[src/rtl/wb_ddr_arbiter_if.sv]
// wb_ddr_arbiter_if: one Wishbone link; the master modport drives the request side, the slave modport answers it
interface wb_ddr_arbiter_if;
  logic [31:0] adr;
  logic [31:0] dat_w;
  logic [31:0] dat_r;
  logic [3:0]  sel;
  logic        we;
  logic        cyc;
  logic        stb;
  logic        ack;
  logic        err;
  modport master(output adr, dat_w, sel, we, cyc, stb, input dat_r, ack, err);
  modport slave(input adr, dat_w, sel, we, cyc, stb, output dat_r, ack, err);
endinterface

[src/rtl/wb_ddr_arbiter.sv]
// wb_ddr_arbiter: two-master round-robin Wishbone arbiter with cycle-held grant and stall timeout
module wb_ddr_arbiter #(
  parameter int timeout_width = 10,
  parameter bit last_reset    = 1'b1
) (
  input  logic              clk,
  input  logic              reset,
  wb_ddr_arbiter_if.slave   m0,
  wb_ddr_arbiter_if.slave   m1,
  wb_ddr_arbiter_if.master  s,
  output logic [1:0]        grant_o
);
  typedef enum logic [1:0] {IDLE, G0, G1} state_t;
  state_t state, state_d;
  logic last, last_d;
  logic [timeout_width-1:0] cnt, cnt_d;
  logic g0, g1, cyc_x, stb_x, fire;
  always_ff @(posedge clk) begin
    if (reset) begin
      state <= IDLE;
      last  <= last_reset;
      cnt   <= '0;
    end else begin
      state <= state_d;
      last  <= last_d;
      cnt   <= cnt_d;
    end
  end
  assign g0 = state == G0;
  assign g1 = state == G1;
  assign grant_o = {g1, g0};
  assign cyc_x = g0 ? m0.cyc : g1 ? m1.cyc : 1'b0;
  assign stb_x = g0 ? m0.stb : g1 ? m1.stb : 1'b0;
  // Timeout only fires on a genuinely stalled beat, never alongside a slave response
  assign fire = cyc_x & stb_x & (cnt == '1) & ~s.ack & ~s.err;
  assign s.adr   = g0 ? m0.adr   : g1 ? m1.adr   : '0;
  assign s.dat_w = g0 ? m0.dat_w : g1 ? m1.dat_w : '0;
  assign s.sel   = g0 ? m0.sel   : g1 ? m1.sel   : '0;
  assign s.we    = g0 ? m0.we    : g1 ? m1.we    : 1'b0;
  assign s.cyc   = cyc_x & ~fire;
  assign s.stb   = stb_x & ~fire;
  assign m0.dat_r = s.dat_r;
  assign m1.dat_r = s.dat_r;
  assign m0.ack = g0 & s.ack;
  assign m1.ack = g1 & s.ack;
  assign m0.err = g0 & (s.err | fire);
  assign m1.err = g1 & (s.err | fire);
  always_comb begin
    state_d = state;
    unique case (state)
      IDLE:    state_d = (m0.cyc & m1.cyc) ? (last ? G0 : G1) : m0.cyc ? G0 : m1.cyc ? G1 : IDLE;
      G0:      state_d = m0.cyc ? G0 : m1.cyc ? G1 : IDLE;
      G1:      state_d = m1.cyc ? G1 : m0.cyc ? G0 : IDLE;
      default: state_d = IDLE;
    endcase
    last_d = (g0 & ~m0.cyc) ? 1'b0 : (g1 & ~m1.cyc) ? 1'b1 : last;
    // s.cyc/s.stb are low on release, timeout and idle, so this also clears on those
    cnt_d = (s.cyc & s.stb & ~s.ack & ~s.err) ? cnt + 1'b1 : '0;
  end
endmodule
[src/flat_wrapper.sv]
// flat-port wrapper written by rule: the top's interface ports become plain ports
module wb_ddr_arbiter_flat 
#(
  parameter int timeout_width = 10,
  parameter bit last_reset    = 1'b1
)
  (clk, reset, grant_o, m0_adr, m0_dat_w, m0_sel, m0_we, m0_cyc, m0_stb, m0_dat_r, m0_ack, m0_err, m1_adr, m1_dat_w, m1_sel, m1_we, m1_cyc, m1_stb, m1_dat_r, m1_ack, m1_err, s_adr, s_dat_w, s_sel, s_we, s_cyc, s_stb, s_dat_r, s_ack, s_err);
  wb_ddr_arbiter_if m0_i ();
  wb_ddr_arbiter_if m1_i ();
  wb_ddr_arbiter_if s_i ();
  input  logic clk;
  input  logic reset;
  output logic [1:0] grant_o;
  input wire logic [$bits(m0_i.adr)-1:0] m0_adr;
  input wire logic [$bits(m0_i.dat_w)-1:0] m0_dat_w;
  input wire logic [$bits(m0_i.sel)-1:0] m0_sel;
  input wire logic [$bits(m0_i.we)-1:0] m0_we;
  input wire logic [$bits(m0_i.cyc)-1:0] m0_cyc;
  input wire logic [$bits(m0_i.stb)-1:0] m0_stb;
  output wire logic [$bits(m0_i.dat_r)-1:0] m0_dat_r;
  output wire logic [$bits(m0_i.ack)-1:0] m0_ack;
  output wire logic [$bits(m0_i.err)-1:0] m0_err;
  input wire logic [$bits(m1_i.adr)-1:0] m1_adr;
  input wire logic [$bits(m1_i.dat_w)-1:0] m1_dat_w;
  input wire logic [$bits(m1_i.sel)-1:0] m1_sel;
  input wire logic [$bits(m1_i.we)-1:0] m1_we;
  input wire logic [$bits(m1_i.cyc)-1:0] m1_cyc;
  input wire logic [$bits(m1_i.stb)-1:0] m1_stb;
  output wire logic [$bits(m1_i.dat_r)-1:0] m1_dat_r;
  output wire logic [$bits(m1_i.ack)-1:0] m1_ack;
  output wire logic [$bits(m1_i.err)-1:0] m1_err;
  output wire logic [$bits(s_i.adr)-1:0] s_adr;
  output wire logic [$bits(s_i.dat_w)-1:0] s_dat_w;
  output wire logic [$bits(s_i.sel)-1:0] s_sel;
  output wire logic [$bits(s_i.we)-1:0] s_we;
  output wire logic [$bits(s_i.cyc)-1:0] s_cyc;
  output wire logic [$bits(s_i.stb)-1:0] s_stb;
  input wire logic [$bits(s_i.dat_r)-1:0] s_dat_r;
  input wire logic [$bits(s_i.ack)-1:0] s_ack;
  input wire logic [$bits(s_i.err)-1:0] s_err;
  assign m0_i.adr = m0_adr;
  assign m0_i.dat_w = m0_dat_w;
  assign m0_i.sel = m0_sel;
  assign m0_i.we = m0_we;
  assign m0_i.cyc = m0_cyc;
  assign m0_i.stb = m0_stb;
  assign m0_dat_r = m0_i.dat_r;
  assign m0_ack = m0_i.ack;
  assign m0_err = m0_i.err;
  assign m1_i.adr = m1_adr;
  assign m1_i.dat_w = m1_dat_w;
  assign m1_i.sel = m1_sel;
  assign m1_i.we = m1_we;
  assign m1_i.cyc = m1_cyc;
  assign m1_i.stb = m1_stb;
  assign m1_dat_r = m1_i.dat_r;
  assign m1_ack = m1_i.ack;
  assign m1_err = m1_i.err;
  assign s_adr = s_i.adr;
  assign s_dat_w = s_i.dat_w;
  assign s_sel = s_i.sel;
  assign s_we = s_i.we;
  assign s_cyc = s_i.cyc;
  assign s_stb = s_i.stb;
  assign s_i.dat_r = s_dat_r;
  assign s_i.ack = s_ack;
  assign s_i.err = s_err;
  wb_ddr_arbiter #(.timeout_width(timeout_width), .last_reset(last_reset)) u_core (.clk(clk), .reset(reset), .m0(m0_i), .m1(m1_i), .s(s_i), .grant_o(grant_o));
endmodule
[config.mk]
export PLATFORM = ihp-sg13g2
export DESIGN_NAME = wb_ddr_arbiter_flat
export DESIGN_NICKNAME = d
export VERILOG_FILES = /design/src/rtl/wb_ddr_arbiter_if.sv /design/src/rtl/wb_ddr_arbiter.sv /design/src/flat_wrapper.sv
export SDC_FILE = /design/constraint.sdc
export NUM_CORES = 1
export LEC_CHECK = 0
export BUFFER_PORTS_ARGS = -buffer_cell sg13g2_buf_2
export CAP_MARGIN = 0
export CORE_ASPECT_RATIO = 0.9
export CORE_MARGIN = 20
export CORE_UTILIZATION = 34
export CTS_CLUSTER_SIZE = 6
export DETAILED_ROUTE_END_ITERATION = 10
export PLACE_DENSITY = 0.88
export SYNTH_ARGS = -nofsm -noshare
export SYNTH_HDL_FRONTEND = slang
export SYNTH_SLANG_ARGS = --single-unit
[constraint.sdc]
create_clock -name clk -period 2.75 [get_ports clk]
set_input_delay 0.275 -clock clk [delete_from_list [all_inputs] [get_ports clk]]
set_output_delay 0.275 -clock clk [all_outputs]
set_load 0.02 [all_outputs]
== After elaboration in Yosys (flattened, before gate mapping) ==
Cells that the tools add are included.

* Bits in registers: 13
* Output and inout port bits: 141

* Add/subtract/negate cells: 1
* Eq/ne operators: 3
* Multiplexer cells: 21
* Bitwise operators: 23
* Reductions and logical operators: 3

{| class="wikitable"
|+ Operator list
! kind !! count
|-
| 2-to-1 mux 32 bit || 4
|-
| bitwise AND 1 bit || 16
|-
| adder 10 x 1 -> 10 bit, second input constant || 1
|-
| equality test 10 bit, second input constant || 1
|-
| 2-to-1 mux 2 bit || 5
|-
| 2-to-1 mux 1 bit || 9
|-
| 2-to-1 mux 4 bit || 2
|-
| inverter 1 bit || 6
|-
| one-hot mux 2 bit (3 select lines) || 1
|-
| equality test 2 x 1 -> 1 bit, second input constant || 1
|-
| equality test 2 bit, second input constant || 1
|-
| logical NOT 2 bit || 1
|-
| nonzero test 2 bit || 1
|-
| OR reduction 2 bit || 1
|-
| OR 1 bit || 1
|}

== Logic depth before layout (Yosys ltp) ==
Gate-level depths: netlist of the first run.

* Depth in word-level cells: 14
* Mapped depth: 7
* Gate-level depth less buffers: 6

== Least setup slack after synthesis of the first run ==
OpenSTA, ideal clock, no wires.

* Path type: flip-flop to output port
* From: register u_core.cnt[0]
* To: output m0_err
* Arrival time: 0.974 ns
* Data required time: 2.475 ns
* Setup slack: 1.501 ns
* Stages on the path, launching flop included: 6
* Path through: dfrbpq_1 > and3_1 > buf_8 > nand4_1 > or3_1 > a21oi_1

* Cells in the longest elaborated chain, start to end: 6

{| class="wikitable"
|+ Ends and longest elaborated chain
! element !! RTL line !! text
|-
| start: declaration || wb_ddr_arbiter.sv:16 || <nowiki>logic [timeout_width-1:0] cnt, cnt_d;</nowiki>
|-
| start signal: assignment || wb_ddr_arbiter.sv:26 || <nowiki>cnt <= cnt_d;</nowiki>
|-
| equality test 10 bit || wb_ddr_arbiter.sv:35 || <nowiki>assign fire = cyc_x & stb_x & (cnt == '1) & ~s.ack & ~s.err;</nowiki>
|-
| bitwise AND 1 bit (3 in series) || wb_ddr_arbiter.sv:35 ||
|-
| OR 1 bit || wb_ddr_arbiter.sv:46 || <nowiki>assign m0.err = g0 & (s.err | fire);</nowiki>
|-
| bitwise AND 1 bit || wb_ddr_arbiter.sv:46 ||
|-
| end: declaration || flat_wrapper.sv:22 || <nowiki>output wire logic [$bits(m0_i.err)-1:0] m0_err;</nowiki>
|}

No other way between the ends.

== Final worst setup path of the first run ==
* From: register u_core.state[0]
* To: output s_adr[0]

* Cells in the longest elaborated chain, start to end: 3
* Elaborated cells on any way between the ends: 4

{| class="wikitable"
|+ Ends and longest elaborated chain
! element !! RTL line !! text
|-
| start: declaration || wb_ddr_arbiter.sv:14 || <nowiki>state_t state, state_d;</nowiki>
|-
| start signal: assignment || wb_ddr_arbiter.sv:24 || <nowiki>state <= state_d;</nowiki>
|-
| equality test 2 bit || wb_ddr_arbiter.sv:30 || <nowiki>assign g1 = state == G1;</nowiki>
|-
| 2-to-1 mux 32 bit || wb_ddr_arbiter.sv:36 || <nowiki>assign s.adr = g0 ? m0.adr : g1 ? m1.adr : '0;</nowiki>
|-
| 2-to-1 mux 32 bit (*) || wb_ddr_arbiter.sv:36 ||
|-
| end: declaration || flat_wrapper.sv:32 || <nowiki>output wire logic [$bits(s_i.adr)-1:0] s_adr;</nowiki>
|}

Mark *: on every way between the ends. The rest lies on a longest branch, timed or not.

==> results, run 1 <==
- TritonCTS built the clock tree.
- Before antenna repair, the detailed router went through 4 iterations.
- The DRC violation total after the first TritonRoute iteration is 140.
- The family of cells with the greatest summed delay on the critical path is buffers and inverters.
- The number of distinct library cells after synthesis is 25.
- The critical path goes through inv_1, nand2_1, inv_1, buf_1, buf_1, buf_1, buf_1, a22oi_1, inv_1, buf_2.
- Buffers added to address setup during post-CTS repair amount to 0.
- The post-synthesis sequential area ratio is 21.0%.
- The total count of max-transition violations in the final report came to 0.
- Global routing consumed, over all layers together, 9.87% of the routing resources.
- The worst path uses 67.7% of the clock period.
- The number of I/O port buffers is 222.
- The worst setup skew after layout is 0.00181 ns.
- From synthesis to final layout, the design area changed by 55.9%.
- The longest clock path from root to sink contains 2 buffers.
- Dividing the detail-routed via count by the number of cells gives 5.22.
- The repair_antennas step left the layout with diodes totalling 0.
- The number of global-route vias before repair came to 2284.
- A synthesized cell averages 10.1 sq um.
- The final worst hold slack is 0.243 ns.
- The number of tap instances is 0.
- The die covers 18100 sq um.
- The worst-case IR drop observed on VDD is 0.00204 V.
- The transition time at the pin with the least slew margin is 0.276 ns.
- The critical path contains buffers and inverters numbering 8 combined.
- Synthesis produced 302 cells.
- The worst hold path belongs to the class input port to register.
- The startpoint type of the worst setup path is a register.
- Leaving out fill and tap cells, the most frequent cell in the layout is sg13g2_buf_2.
- After detailed routing, the average wire length per cell comes to 29.4 um.
- The clock insertion delay at the later pin of the skew report is 0.17 ns.
- The max-fanout violation count was 0.
- After detailed routing, the total wire length is 14.1 mm.
- By instance count, the cell type seen most on the critical path is sg13g2_buf_1.
- Detailed routing inserted a total of 2506 vias.
- For this design, the CTS-stage hold fixing added 0 buffers.
- Setup repair after global routing left no endpoint under its margin.
- The number of endpoints failing setup at the final stage is 0.
- Clock tree synthesis found a total of 13 sinks.
- For this run, the number of Yosys warnings is 1.
- After detailed routing, the number of remaining DRC violations is 0.
- The most instantiated flip-flop cell in the synthesis netlist is sg13g2_dfrbpq_1.
- The mapped netlist covers 3040 sq um.
- The share of layout cells above drive strength 1 is 47.3%.
- The critical path in this run is classified as register to primary output.
- Adding up every negative setup slack in the final design gives 0 ns.
- The residual overflow from global routing is 0.
- Once detailed placement completed, the half-perimeter wirelength came to 13.0 mm.
- Entering global routing, the biggest net connects 9 pins.
- The floorplan has 23 rows.
- The initial utilization of the core area, before any placement, comes to 35.1%.
- The total power density per cell area is 126 nW/um^2.
- The total area inside the core boundary comes to 8640 sq um.
- The peak fanout along the critical path is 8.
- Once the clock tree was built, the resizer swapped 0 gates to a different size.
- The slowest library cell on the worst path is sg13g2_dfrbpq_1.
- STA puts the critical path data required time at 2.48 ns.
- The clock transition at the registers of the reported paths is 0.05 ns.
- Counting flops and latches in the post-synthesis netlist gives 13.
- The initial antenna violation count came to 0.
- In this run the static leakage power is 0.275 uW.
- The detail route stage leaves a number of antenna-violating nets equal to 0.
- The flow ran to the end, and the final reports show no timing, DRC or antenna violations.
- The worst pin sits at a relative slew slack of 89.0%.
- The post-route total power is 594 uW.
- The first global-routing pass estimated 19.5 mm of wire.
- The number of clock buffers added by TritonCTS is 3.
- The data arrival time of the critical path is 1.59 ns.
- The final critical path time including I/O delays and setup is 1.86 ns.
- The worst setup path is captured at a primary output.
- The height of the die is 130 um.
- The depth of the CTS H-tree is 1.
- The total I/O pin count is 319.
- In the layout the commonest cells are 222 x sg13g2_buf_2, 77 x sg13g2_inv_1, 73 x sg13g2_a22oi_1, 24 x sg13g2_buf_1.
- Max-cap violations in this run came to 0.
- The horizontal die dimension is 140 um.
- The delay of the slowest critical-path stage is 0.21 ns.
- The master cell of the clock root buffer is sg13g2_buf_4.
- The final net count is 659.
- The congestion estimate from routability-driven global placement came to 0.649.
- The number of hold-slack violations in the final timing report came to 0.
- The timing-limited maximum frequency is 0.537 GHz.
==> through the flow <==
stage | util (%) | area [sq um] | setup slack, ns | instances
floorplan | - | 3120 | 1.50 | 314
CTS | 54.8 | 4730 | 0.878 | 480
global route | 54.8 | 4730 | 0.696 | 480
finish | 54.8 | 4730 | 0.889 | 480
global placement | 54.2 | 4680 | 1.16 | 476
detailed placement | 54.2 | 4680 | 1.09 | 476
==> synth_stat cells, types with 2 or more instances <==
library cell,n,area share (%)
sg13g2_buf_1,82,20
sg13g2_inv_1,76,14
sg13g2_a22oi_1,73,26
sg13g2_dfrbpq_1,13,21
sg13g2_nor2_1,11,2.6
sg13g2_a21oi_1,6,1.8
sg13g2_xor2_1,6,2.9
sg13g2_and2_1,5,1.5
sg13g2_nand2_1,5,1.2
sg13g2_nand4_1,3,1.1
sg13g2_nor3_1,3,0.90
sg13g2_xnor2_1,3,1.4
sg13g2_nand2b_1,2,0.60
sg13g2_nand3_1,2,0.60
sg13g2_or2_1,2,0.60
==> state kept, by name, indices dropped and copies added, names as in the netlist <==
signal        flops
u_core.last       1
u_core.state      2
u_core.cnt       10
==> final timing paths <==
check | start | end | slack (ns) | cells after the start
max | u_core.state[0] | s_adr[0] | 0.89 | 10
min | reset | u_core.state[0] | 0.24 | 2
min reg2reg | u_core.cnt[0] | u_core.cnt[0] | 0.30 | 1
max reg2reg | u_core.state[0] | u_core.cnt[4] | 1.63 | 6
==> kinds of logic (layout without fill, tap and decap cells) <==
group,after synthesis,after routing,synth area share [%]
buf+inv,160,326,34.3
compound gates,80,80,28.2
xor+xnor,9,9,4.31
flops,13,13,21.0
simple gates,39,39,11.9
other cells,1,13,0.239
==> per-layer routing <==
| layer | GRT usage, % | wire (um) | up-vias |
|---|---|---|---|
| Metal4 | 0.784 | 625 | 2 |
| Metal1 | - | - | 1274 |
| Metal3 | 14.5 | 6130 | 99 |
| Metal5 | 0 | 4 | - |
| Metal2 | 25.5 | 7350 | 1131 |
==> layout make-up <==
type                            instances  area, sq um
Sequential cell                        13          637
Fill cell                             515         3910
Clock buffer                            3         43.5
Timing Repair Buffer                  246         2190
Multi-Input combinational cell        128         1350
Tie cell                               13         94.3
Clock inverter                          1         5.44
Inverter                               76          414
==> power breakdown <==
group          internal, uW  switching (uW)
combinational           119             136
sequential              256            1.69
clock                  41.3            39.5
total                   417             177
(Power assumes the default switching activity.)
==> run 2, diff against run 1 <==
--- a/config.mk
+++ b/config.mk
@@ -9,10 +9,10 @@
 export CAP_MARGIN = 0
 export CORE_ASPECT_RATIO = 0.9
 export CORE_MARGIN = 20
-export CORE_UTILIZATION = 34
+export CORE_UTILIZATION = 28
 export CTS_CLUSTER_SIZE = 6
 export DETAILED_ROUTE_END_ITERATION = 10
-export PLACE_DENSITY = 0.88
+export PLACE_DENSITY = 0.77
 export SYNTH_ARGS = -nofsm -noshare
 export SYNTH_HDL_FRONTEND = slang
 export SYNTH_SLANG_ARGS = --single-unit
==> constraint.sdc (replaced) <==
create_clock -name clk -period 1.65 [get_ports clk]
set_input_delay 0.165 -clock clk [delete_from_list [all_inputs] [get_ports clk]]
set_output_delay 0.165 -clock clk [all_outputs]
set_load 0.02 [all_outputs]
==> results, run 2 (synthesis results as in run 1) <==
- The startpoint of the most critical register-to-register path is u_core.state[1].
- The number of flip-flops under the largest register name came to 10 (unchanged).
- The largest registers in the layout are u_core.cnt: 10 flops, u_core.state: 2 flops, u_core.last: 1 flops.
- The first-pass GRT wire length is 18.7 mm (-4.2%).
- The wire length on Metal4 is 449 um (-28%).
- The initial antenna violation count is 0 (unchanged).
- The required time at the endpoint of the critical path is 1.48 ns (-1.00 ns).
- The number of global-route vias before repair is 2325 (+1.8%).
- The residual overflow from global routing came to 0 (unchanged).
- The max-fanout violation count was 0 (unchanged).
- The row count is 25 (+8.7%).
- The final worst hold slack is 0.139 ns (-0.103 ns).
- The timing-limited maximum frequency is 0.659 GHz.
- The total wire length is 13.8 mm (-2.4%).
- The depth of the CTS H-tree is 1 (unchanged).
- The total power density per cell area was 209 nW/um^2 (+67%).
- The transition time at the pin with the least slew margin is 0.261 ns (-0.0156 ns).
- The via count is 2526 (+0.80%).
- The area of the multi-input gates is 1350 sq um (unchanged).
- The final antenna-violating net count is 0 (unchanged).
- The worst setup path is of the register to primary output kind.
- The power dissipated by switching net loads is 295 uW (+67%).
- The count of max-cap constraint violations came to 0 (unchanged).
- The post-route setup TNS is 0 ns (unchanged).
- The leakage power summed over all cells is 0.373 uW (+36%).
- The half-perimeter wire length of the detailed placement result came to 12.6 mm (-3.2%).
- The post-route DRC violation count is 0 (unchanged).
- The normalized max-slew margin is 89.6% (+0.62 points).
- The height of the die is 139 um (+7.0%).
- The internal power component was 696 uW (+67%).
- Setup repair after global routing left no endpoint under its margin.
- The peak fanout along the critical path was 8 (unchanged).
- The share of layout cells above drive strength 1 is 48.5% (+1.3 points).
- The register-to-register setup slack is 0.34 ns (-1.29 ns).
- The area taken by flip-flops and latches is 637 sq um (unchanged).
- The worst setup path is launched from a register.
- The number of tap instances is 0 (unchanged).
- The Metal3 wire length is 5.82 mm (-5.0%).
- The most common library cell in the layout ignoring fill and taps is sg13g2_buf_2.
- The CTS buffer count was 3 (unchanged).
- The horizontal die dimension is 150 um (+7.3%).
- The fraction of power consumed by the clock network is 13.6% (about the same).
- The wire length per cell was 28.7 um (-2.4%).
- The final net count is 659 (unchanged).
- The number of I/O port buffers was 222 (unchanged).
- The total clock sinks is 13 (unchanged).
- The startpoint identified for the worst hold timing path is reset.
- The number of hold-slack violations in the final timing report is 0 (unchanged).
- In the layout the commonest cells are 228 x sg13g2_buf_2, 77 x sg13g2_inv_1, 73 x sg13g2_a22oi_1, 18 x sg13g2_buf_1.
- The total routing resource utilization after global routing is 8.21% (-1.7 points).
- The total count of max-transition violations in the final report is 0 (unchanged).
- The total I/O pin count is 319 (unchanged).
- The clock insertion delay at the later pin of the skew report is 0.17 ns (about the same).
- The proportion of power drawn by combinational gates came to 43.1% (+0.2 points).
- The type of the worst min-delay path is input port to register.
- The number of antenna repair diodes is 0 (unchanged).
- The clock tree from TritonCTS is built.
- The flow ran to the end, and the final reports show no timing, DRC or antenna violations.
- The pin count of the biggest net entering global routing is 9 (unchanged).
- The number of detailed-routing iterations run before antenna repair was 4 (unchanged).
- The weighted congestion reported at the end of routability-driven placement is 0.527 (-19%).
- The DRC violation total after the first TritonRoute iteration came to 134 (-4.3%).
- The peak ir drop on the vdd network is 0.00482 V (+140%).
- In this run the worst setup path begins at u_core.state[1].
- The overall die area is 20800 sq um (+15%).
- The number of vias per cell is 5.26 (+0.80%).
- The worst setup skew after layout is 0.00176 ns (-0.0000527 ns).
- The portion of total power attributed to sequential cells came to 43.3% (about the same).
- The proportion of total power due to net switching is 29.7% (about the same).
- The placeable core region is 10300 sq um (+20%).
- The buffer depth of the longest clock path was 2 (unchanged).
- The clock transition at the registers of the reported paths is 0.05 ns (about the same).
- The post-CTS repair timing setup buffer count is 0 (unchanged).
- The data arrival time of the critical path was 1.35 ns (-0.24 ns).
- The starting density of the core was 29.4% (-5.8 points).
- The area growth from synthesis to layout is 56.2%.
- The length of routed wiring on Metal2 is 7.50 mm (+2.0%).
- The number of endpoints failing setup at the final stage is 0 (unchanged).
- u_core.cnt holds more flip-flops than any other register.
- The final critical path time including I/O delays and setup is 1.52 ns.
- The count of fill cells added during filler insertion is 683 (+33%).
- The final period utilization is 92.0%.
- The master cell of the clock root buffer is sg13g2_buf_4.
- The worst setup path is captured at a primary output.
run 2: critical path, cell delays in order, from the launching register on:
cell	delay [ns]
sg13g2_dfrbpq_1	0.20
sg13g2_inv_1	0.08
sg13g2_nand2_1	0.11
sg13g2_inv_1	0.16
sg13g2_buf_1	0.19
sg13g2_buf_1	0.18
sg13g2_a22oi_1	0.10
sg13g2_inv_1	0.05
sg13g2_buf_2	0.11
run 2: routing by layer:
metal	up-vias	GRT usage, %	part of all wire, %
Metal1	1281	-	-
Metal2	1135	21.6	54
Metal3	110	11.7	42
Metal4	0	0.722	3.3
Metal5	-	0	0
run 2: path summary, 6_finish.rpt:
kind | end | depth (start not counted)
max | s_adr[19] | 8
min | u_core.state[1] | 2
min reg2reg | u_core.cnt[0] | 1
max reg2reg | u_core.cnt[3] | 6
run 2: repair_timing:
action,CTS,global route
resized for setup,0,5
setup endpoints to repair,0,28
hold buffers,0,0
run 2: stage by stage:
stage,utilization [%],area [sq um],setup slack (ns),cells,power [uW]
3_3_place_gp,45.3,4680,0.310,476,853
3_5_place_dp,45.3,4680,0.300,476,860
5_1_grt,45.9,4740,0.00105,480,1040
6_report,45.9,4740,0.132,480,992
4_1_cts,45.8,4730,0.0983,480,992
2_1_floorplan,-,3120,0.511,314,700
run 2: final cells by class:
cell class,instances,share of cell area (%)
sequential,13,13.4
inverter,76,8.72
timing repair buffer,246,46.4
tie,13,1.99
clock inverter,1,0.115
clock buffer,3,0.918
multi-input combinational,128,28.5
run 2: power by group through the flow:
stage	Clock [uW]	Sequential [uW]	Combinational [uW]
6_report	135	430	427
5_1_grt	146	430	460
4_1_cts	137	430	426
3_5_place_dp	0	436	425
3_3_place_gp	0	435	418
2_1_floorplan	0	435	265
==> run 3, diff against run 2 <==
--- a/config.mk
+++ b/config.mk
@@ -9,10 +9,10 @@
 export CAP_MARGIN = 0
 export CORE_ASPECT_RATIO = 0.9
 export CORE_MARGIN = 20
-export CORE_UTILIZATION = 28
+export CORE_UTILIZATION = 31
 export CTS_CLUSTER_SIZE = 6
 export DETAILED_ROUTE_END_ITERATION = 10
-export PLACE_DENSITY = 0.77
+export PLACE_DENSITY = 0.81
 export SYNTH_ARGS = -nofsm -noshare
 export SYNTH_HDL_FRONTEND = slang
 export SYNTH_SLANG_ARGS = --single-unit
==> constraint.sdc (replaced) <==
create_clock -name clk -period 1.7 [get_ports clk]
set_input_delay 0.17 -clock clk [delete_from_list [all_inputs] [get_ports clk]]
set_output_delay 0.17 -clock clk [all_outputs]
set_load 0.02 [all_outputs]
==> results, run 3 (synthesis results as in run 1) <==
- The area growth from synthesis to layout came to 56.2% (about the same).
- The CTS buffer count is 3 (unchanged).
- The worst setup path is captured at a primary output.
- The count of max-cap constraint violations is 0 (unchanged).
- The slowest library cell on the worst path is sg13g2_dfrbpq_1.
- The total routing resource utilization after global routing came to 9.06% (+0.86 points).
- The launching instance or port of the critical path is u_core.state[0].
- The cell area after placement is 4690 sq um (+0.12%).
- The number of vias per cell is 5.23 (-0.56%).
- The internal power component is 675 uW (-3.1%).
- The proportion of power drawn by combinational gates is 43.1% (about the same).
- The transition time at the pin with the least slew margin is 0.294 ns (+0.0328 ns).
- The peak ir drop on the vdd network is 0.00296 V (-39%).
- The initial antenna violation count is 0 (unchanged).
- The post-route DRC violation count was 0 (unchanged).
- In this run the most critical hold path is launched from reset.
- The peak fanout along the critical path is 8 (unchanged).
- Walking the worst path, the cells encountered are inv_1, nand2_1, inv_1, buf_1, buf_1, buf_1, a22oi_1, inv_1, buf_2.
- More flip-flops sit in one register than any other, and that register is u_core.cnt.
- The final net count is 660 (+0.15%).
- The number of hold buffers added after cts is 0 (unchanged).
- The total count of max-transition violations in the final report is 0 (unchanged).
- The worst setup path category is register to primary output.
- The number of flip-flops under the largest register name is 10 (unchanged).
- The final antenna-violating net count is 0 (unchanged).
- The wire length per cell came to 28.8 um (+0.56%).
- The normalized max-slew margin is 88.3% (-1.3 points).
- The number of hold-slack violations in the final timing report was 0 (unchanged).
- The master cell of the clock root buffer is sg13g2_buf_4.
- The starting density of the core is 32.3% (+2.9 points).
- The total clock sinks is 13 (unchanged).
- The total wire length is 13.9 mm (+0.77%).
- The clock transition at the registers of the reported paths is 0.05 ns (about the same).
- The weighted congestion reported at the end of routability-driven placement is 0.705 (+34%).
- The largest registers in the layout are u_core.cnt: 10 flops, u_core.state: 2 flops, u_core.last: 1 flops.
- The number of antenna repair diodes is 0 (unchanged).
- The final worst hold slack is 0.153 ns (+0.0138 ns).
- The type of the worst min-delay path is input port to register.
- The via count came to 2517 (-0.36%).
- Broken down by cell family, the worst path's largest delay share belongs to buffers and inverters.
- The buffering stage count on the worst path with inverters included was 7 (+1).
- The power dissipated by switching net loads is 283 uW (-4.0%).
- The cell area after layout is 4740 sq um (about the same).
- The row count is 24 (-4.0%).
- The max-fanout violation count was 0 (unchanged).
- The half-perimeter wire length of the detailed placement result came to 12.8 mm (+1.4%).
- The proportion of total power due to net switching is 29.5% (-0.20 points).
- The DRC violation total after the first TritonRoute iteration came to 123 (-8.2%).
- The depth of the CTS H-tree is 1 (unchanged).
- The fraction of power consumed by the clock network is 13.3% (-0.3 points).
- The worst setup skew after layout is 0.00145 ns (-0.000306 ns).
- The portion of total power attributed to sequential cells is 43.5% (+0.2 points).
- The share of layout cells above drive strength 1 is 47.4% (-1.1 points).
- In this run the most used layer during global routing was Metal2.
- The Metal3 global-route usage is 14.3% (+2.7 points).
- The buffer depth of the longest clock path came to 2 (unchanged).
- The total I/O pin count is 319 (unchanged).
- The final critical path time including I/O delays and setup is 1.56 ns.
- For this run, the top clock speed supported by timing is 0.641 GHz.
- The number of tap instances is 0 (unchanged).
- The height of the die is 134 um (-3.5%).
- The final standard cell utilization of the core came to 50.4% (+4.5 points).
- The data arrival time of the critical path is 1.39 ns (+0.04 ns).
- The total power density per cell area is 202 nW/um^2 (-3.3%).
- In the layout the commonest cells are 223 x sg13g2_buf_2, 77 x sg13g2_inv_1, 73 x sg13g2_a22oi_1, 24 x sg13g2_buf_1.
- The overall die area is 19300 sq um (-7.0%).
- The delay of the slowest critical-path stage is 0.21 ns (about the same).
- The most common library cell in the layout ignoring fill and taps is sg13g2_buf_2.
- The leakage power summed over all cells is 0.315 uW (-16%).
- In this run the critical register-to-register path is launched from u_core.state[1].
- The residual overflow from global routing was 0 (unchanged).
- The post-route setup TNS is 0 ns (unchanged).
- Of the available clock period, the critical path in the final layout requires 91.7%.
- The clock insertion delay at the later pin of the skew report was 0.17 ns (about the same).
- The pin count of the biggest net entering global routing is 9 (unchanged).
- The startpoint type of the worst setup path is a register.
- The required time at the endpoint of the critical path is 1.53 ns (+0.05 ns).
- The global routing usage on Metal4 is 0.838% (+0.12 points).
- The number of endpoints failing setup at the final stage came to 0 (unchanged).
- The placeable core region is 9410 sq um (-9.1%).
- The Metal2 usage is 22.1% (+0.47 points).
- The horizontal die dimension is 144 um (-3.6%).
- The number of I/O port buffers was 222 (unchanged).
- The flow ran to the end, and the final reports show no timing, DRC or antenna violations.
- The number of detailed-routing iterations run before antenna repair is 4 (unchanged).
- The clock tree from TritonCTS is built.
- Setup repair after global routing left no endpoint under its margin.
- The number of global-route vias before repair is 2461 (+5.8%).
- The first-pass GRT wire length is 19.3 mm (+3.1%).
[run 3: changes by cell type in the layout (fill, tap and decap cells not counted)]
cell	change
sg13g2_buf_1	+6
sg13g2_buf_2	-5
[run 3: worst reg2reg max path, delay by kind of cell (launching register included)]
family	cells	stage delay, ns
DFF	1	0.21
AOI/OAI and AO/OA	1	0.15
and+or+nand+nor	3	0.51
buffers and inverters	2	0.18
[run 3: final timing paths]
check	to	slack [ns]	cells past startpoint
hold reg to reg	u_core.cnt[0]	0.31	1
setup reg to reg	u_core.cnt[4]	0.52	6
setup / recovery	s_adr[21]	0.14	9
hold / removal	u_core.state[1]	0.15	2
[run 3: stage by stage]
step,setup slack [ns],std cells,power (uW)
final,0.140,481,958
after global routing,0.0165,481,1000
after CTS,0.117,481,962
after detailed placement,0.317,477,835
after global placement,0.394,477,828
after floorplan,0.556,314,679
[run 3: routing by layer]
metal,routed length (um),up-vias
Metal2,7050,1137
Metal1,-,1280
Metal4,590,4
Metal3,6150,96
Metal5,80,-
[run 3: timing repair]
action | in CTS | in global routing
setup buffers | 0 | 0
resized for setup | 0 | 1
setup endpoints to repair | 0 | 6
[run 3: cell type report]
class                           count  area [sq um]
Fill cell                         612          4660
Timing Repair Buffer              247          2200
Multi-Input combinational cell    128          1350
Sequential cell                    13           637
Inverter                           76           414
Tie cell                           13          94.3
Clock buffer                        3          43.5
Clock inverter                      1          5.44
[run 3: power by group through the flow]
| stage | clock network [uW] | logic [uW] | registers (uW) |
|---|---|---|---|
| floorplan | 0 | 257 | 422 |
| global placement | 0 | 405 | 422 |
| detailed placement | 0 | 412 | 423 |
| CTS | 132 | 413 | 417 |
| global route | 142 | 444 | 417 |
| finish | 128 | 413 | 417 |
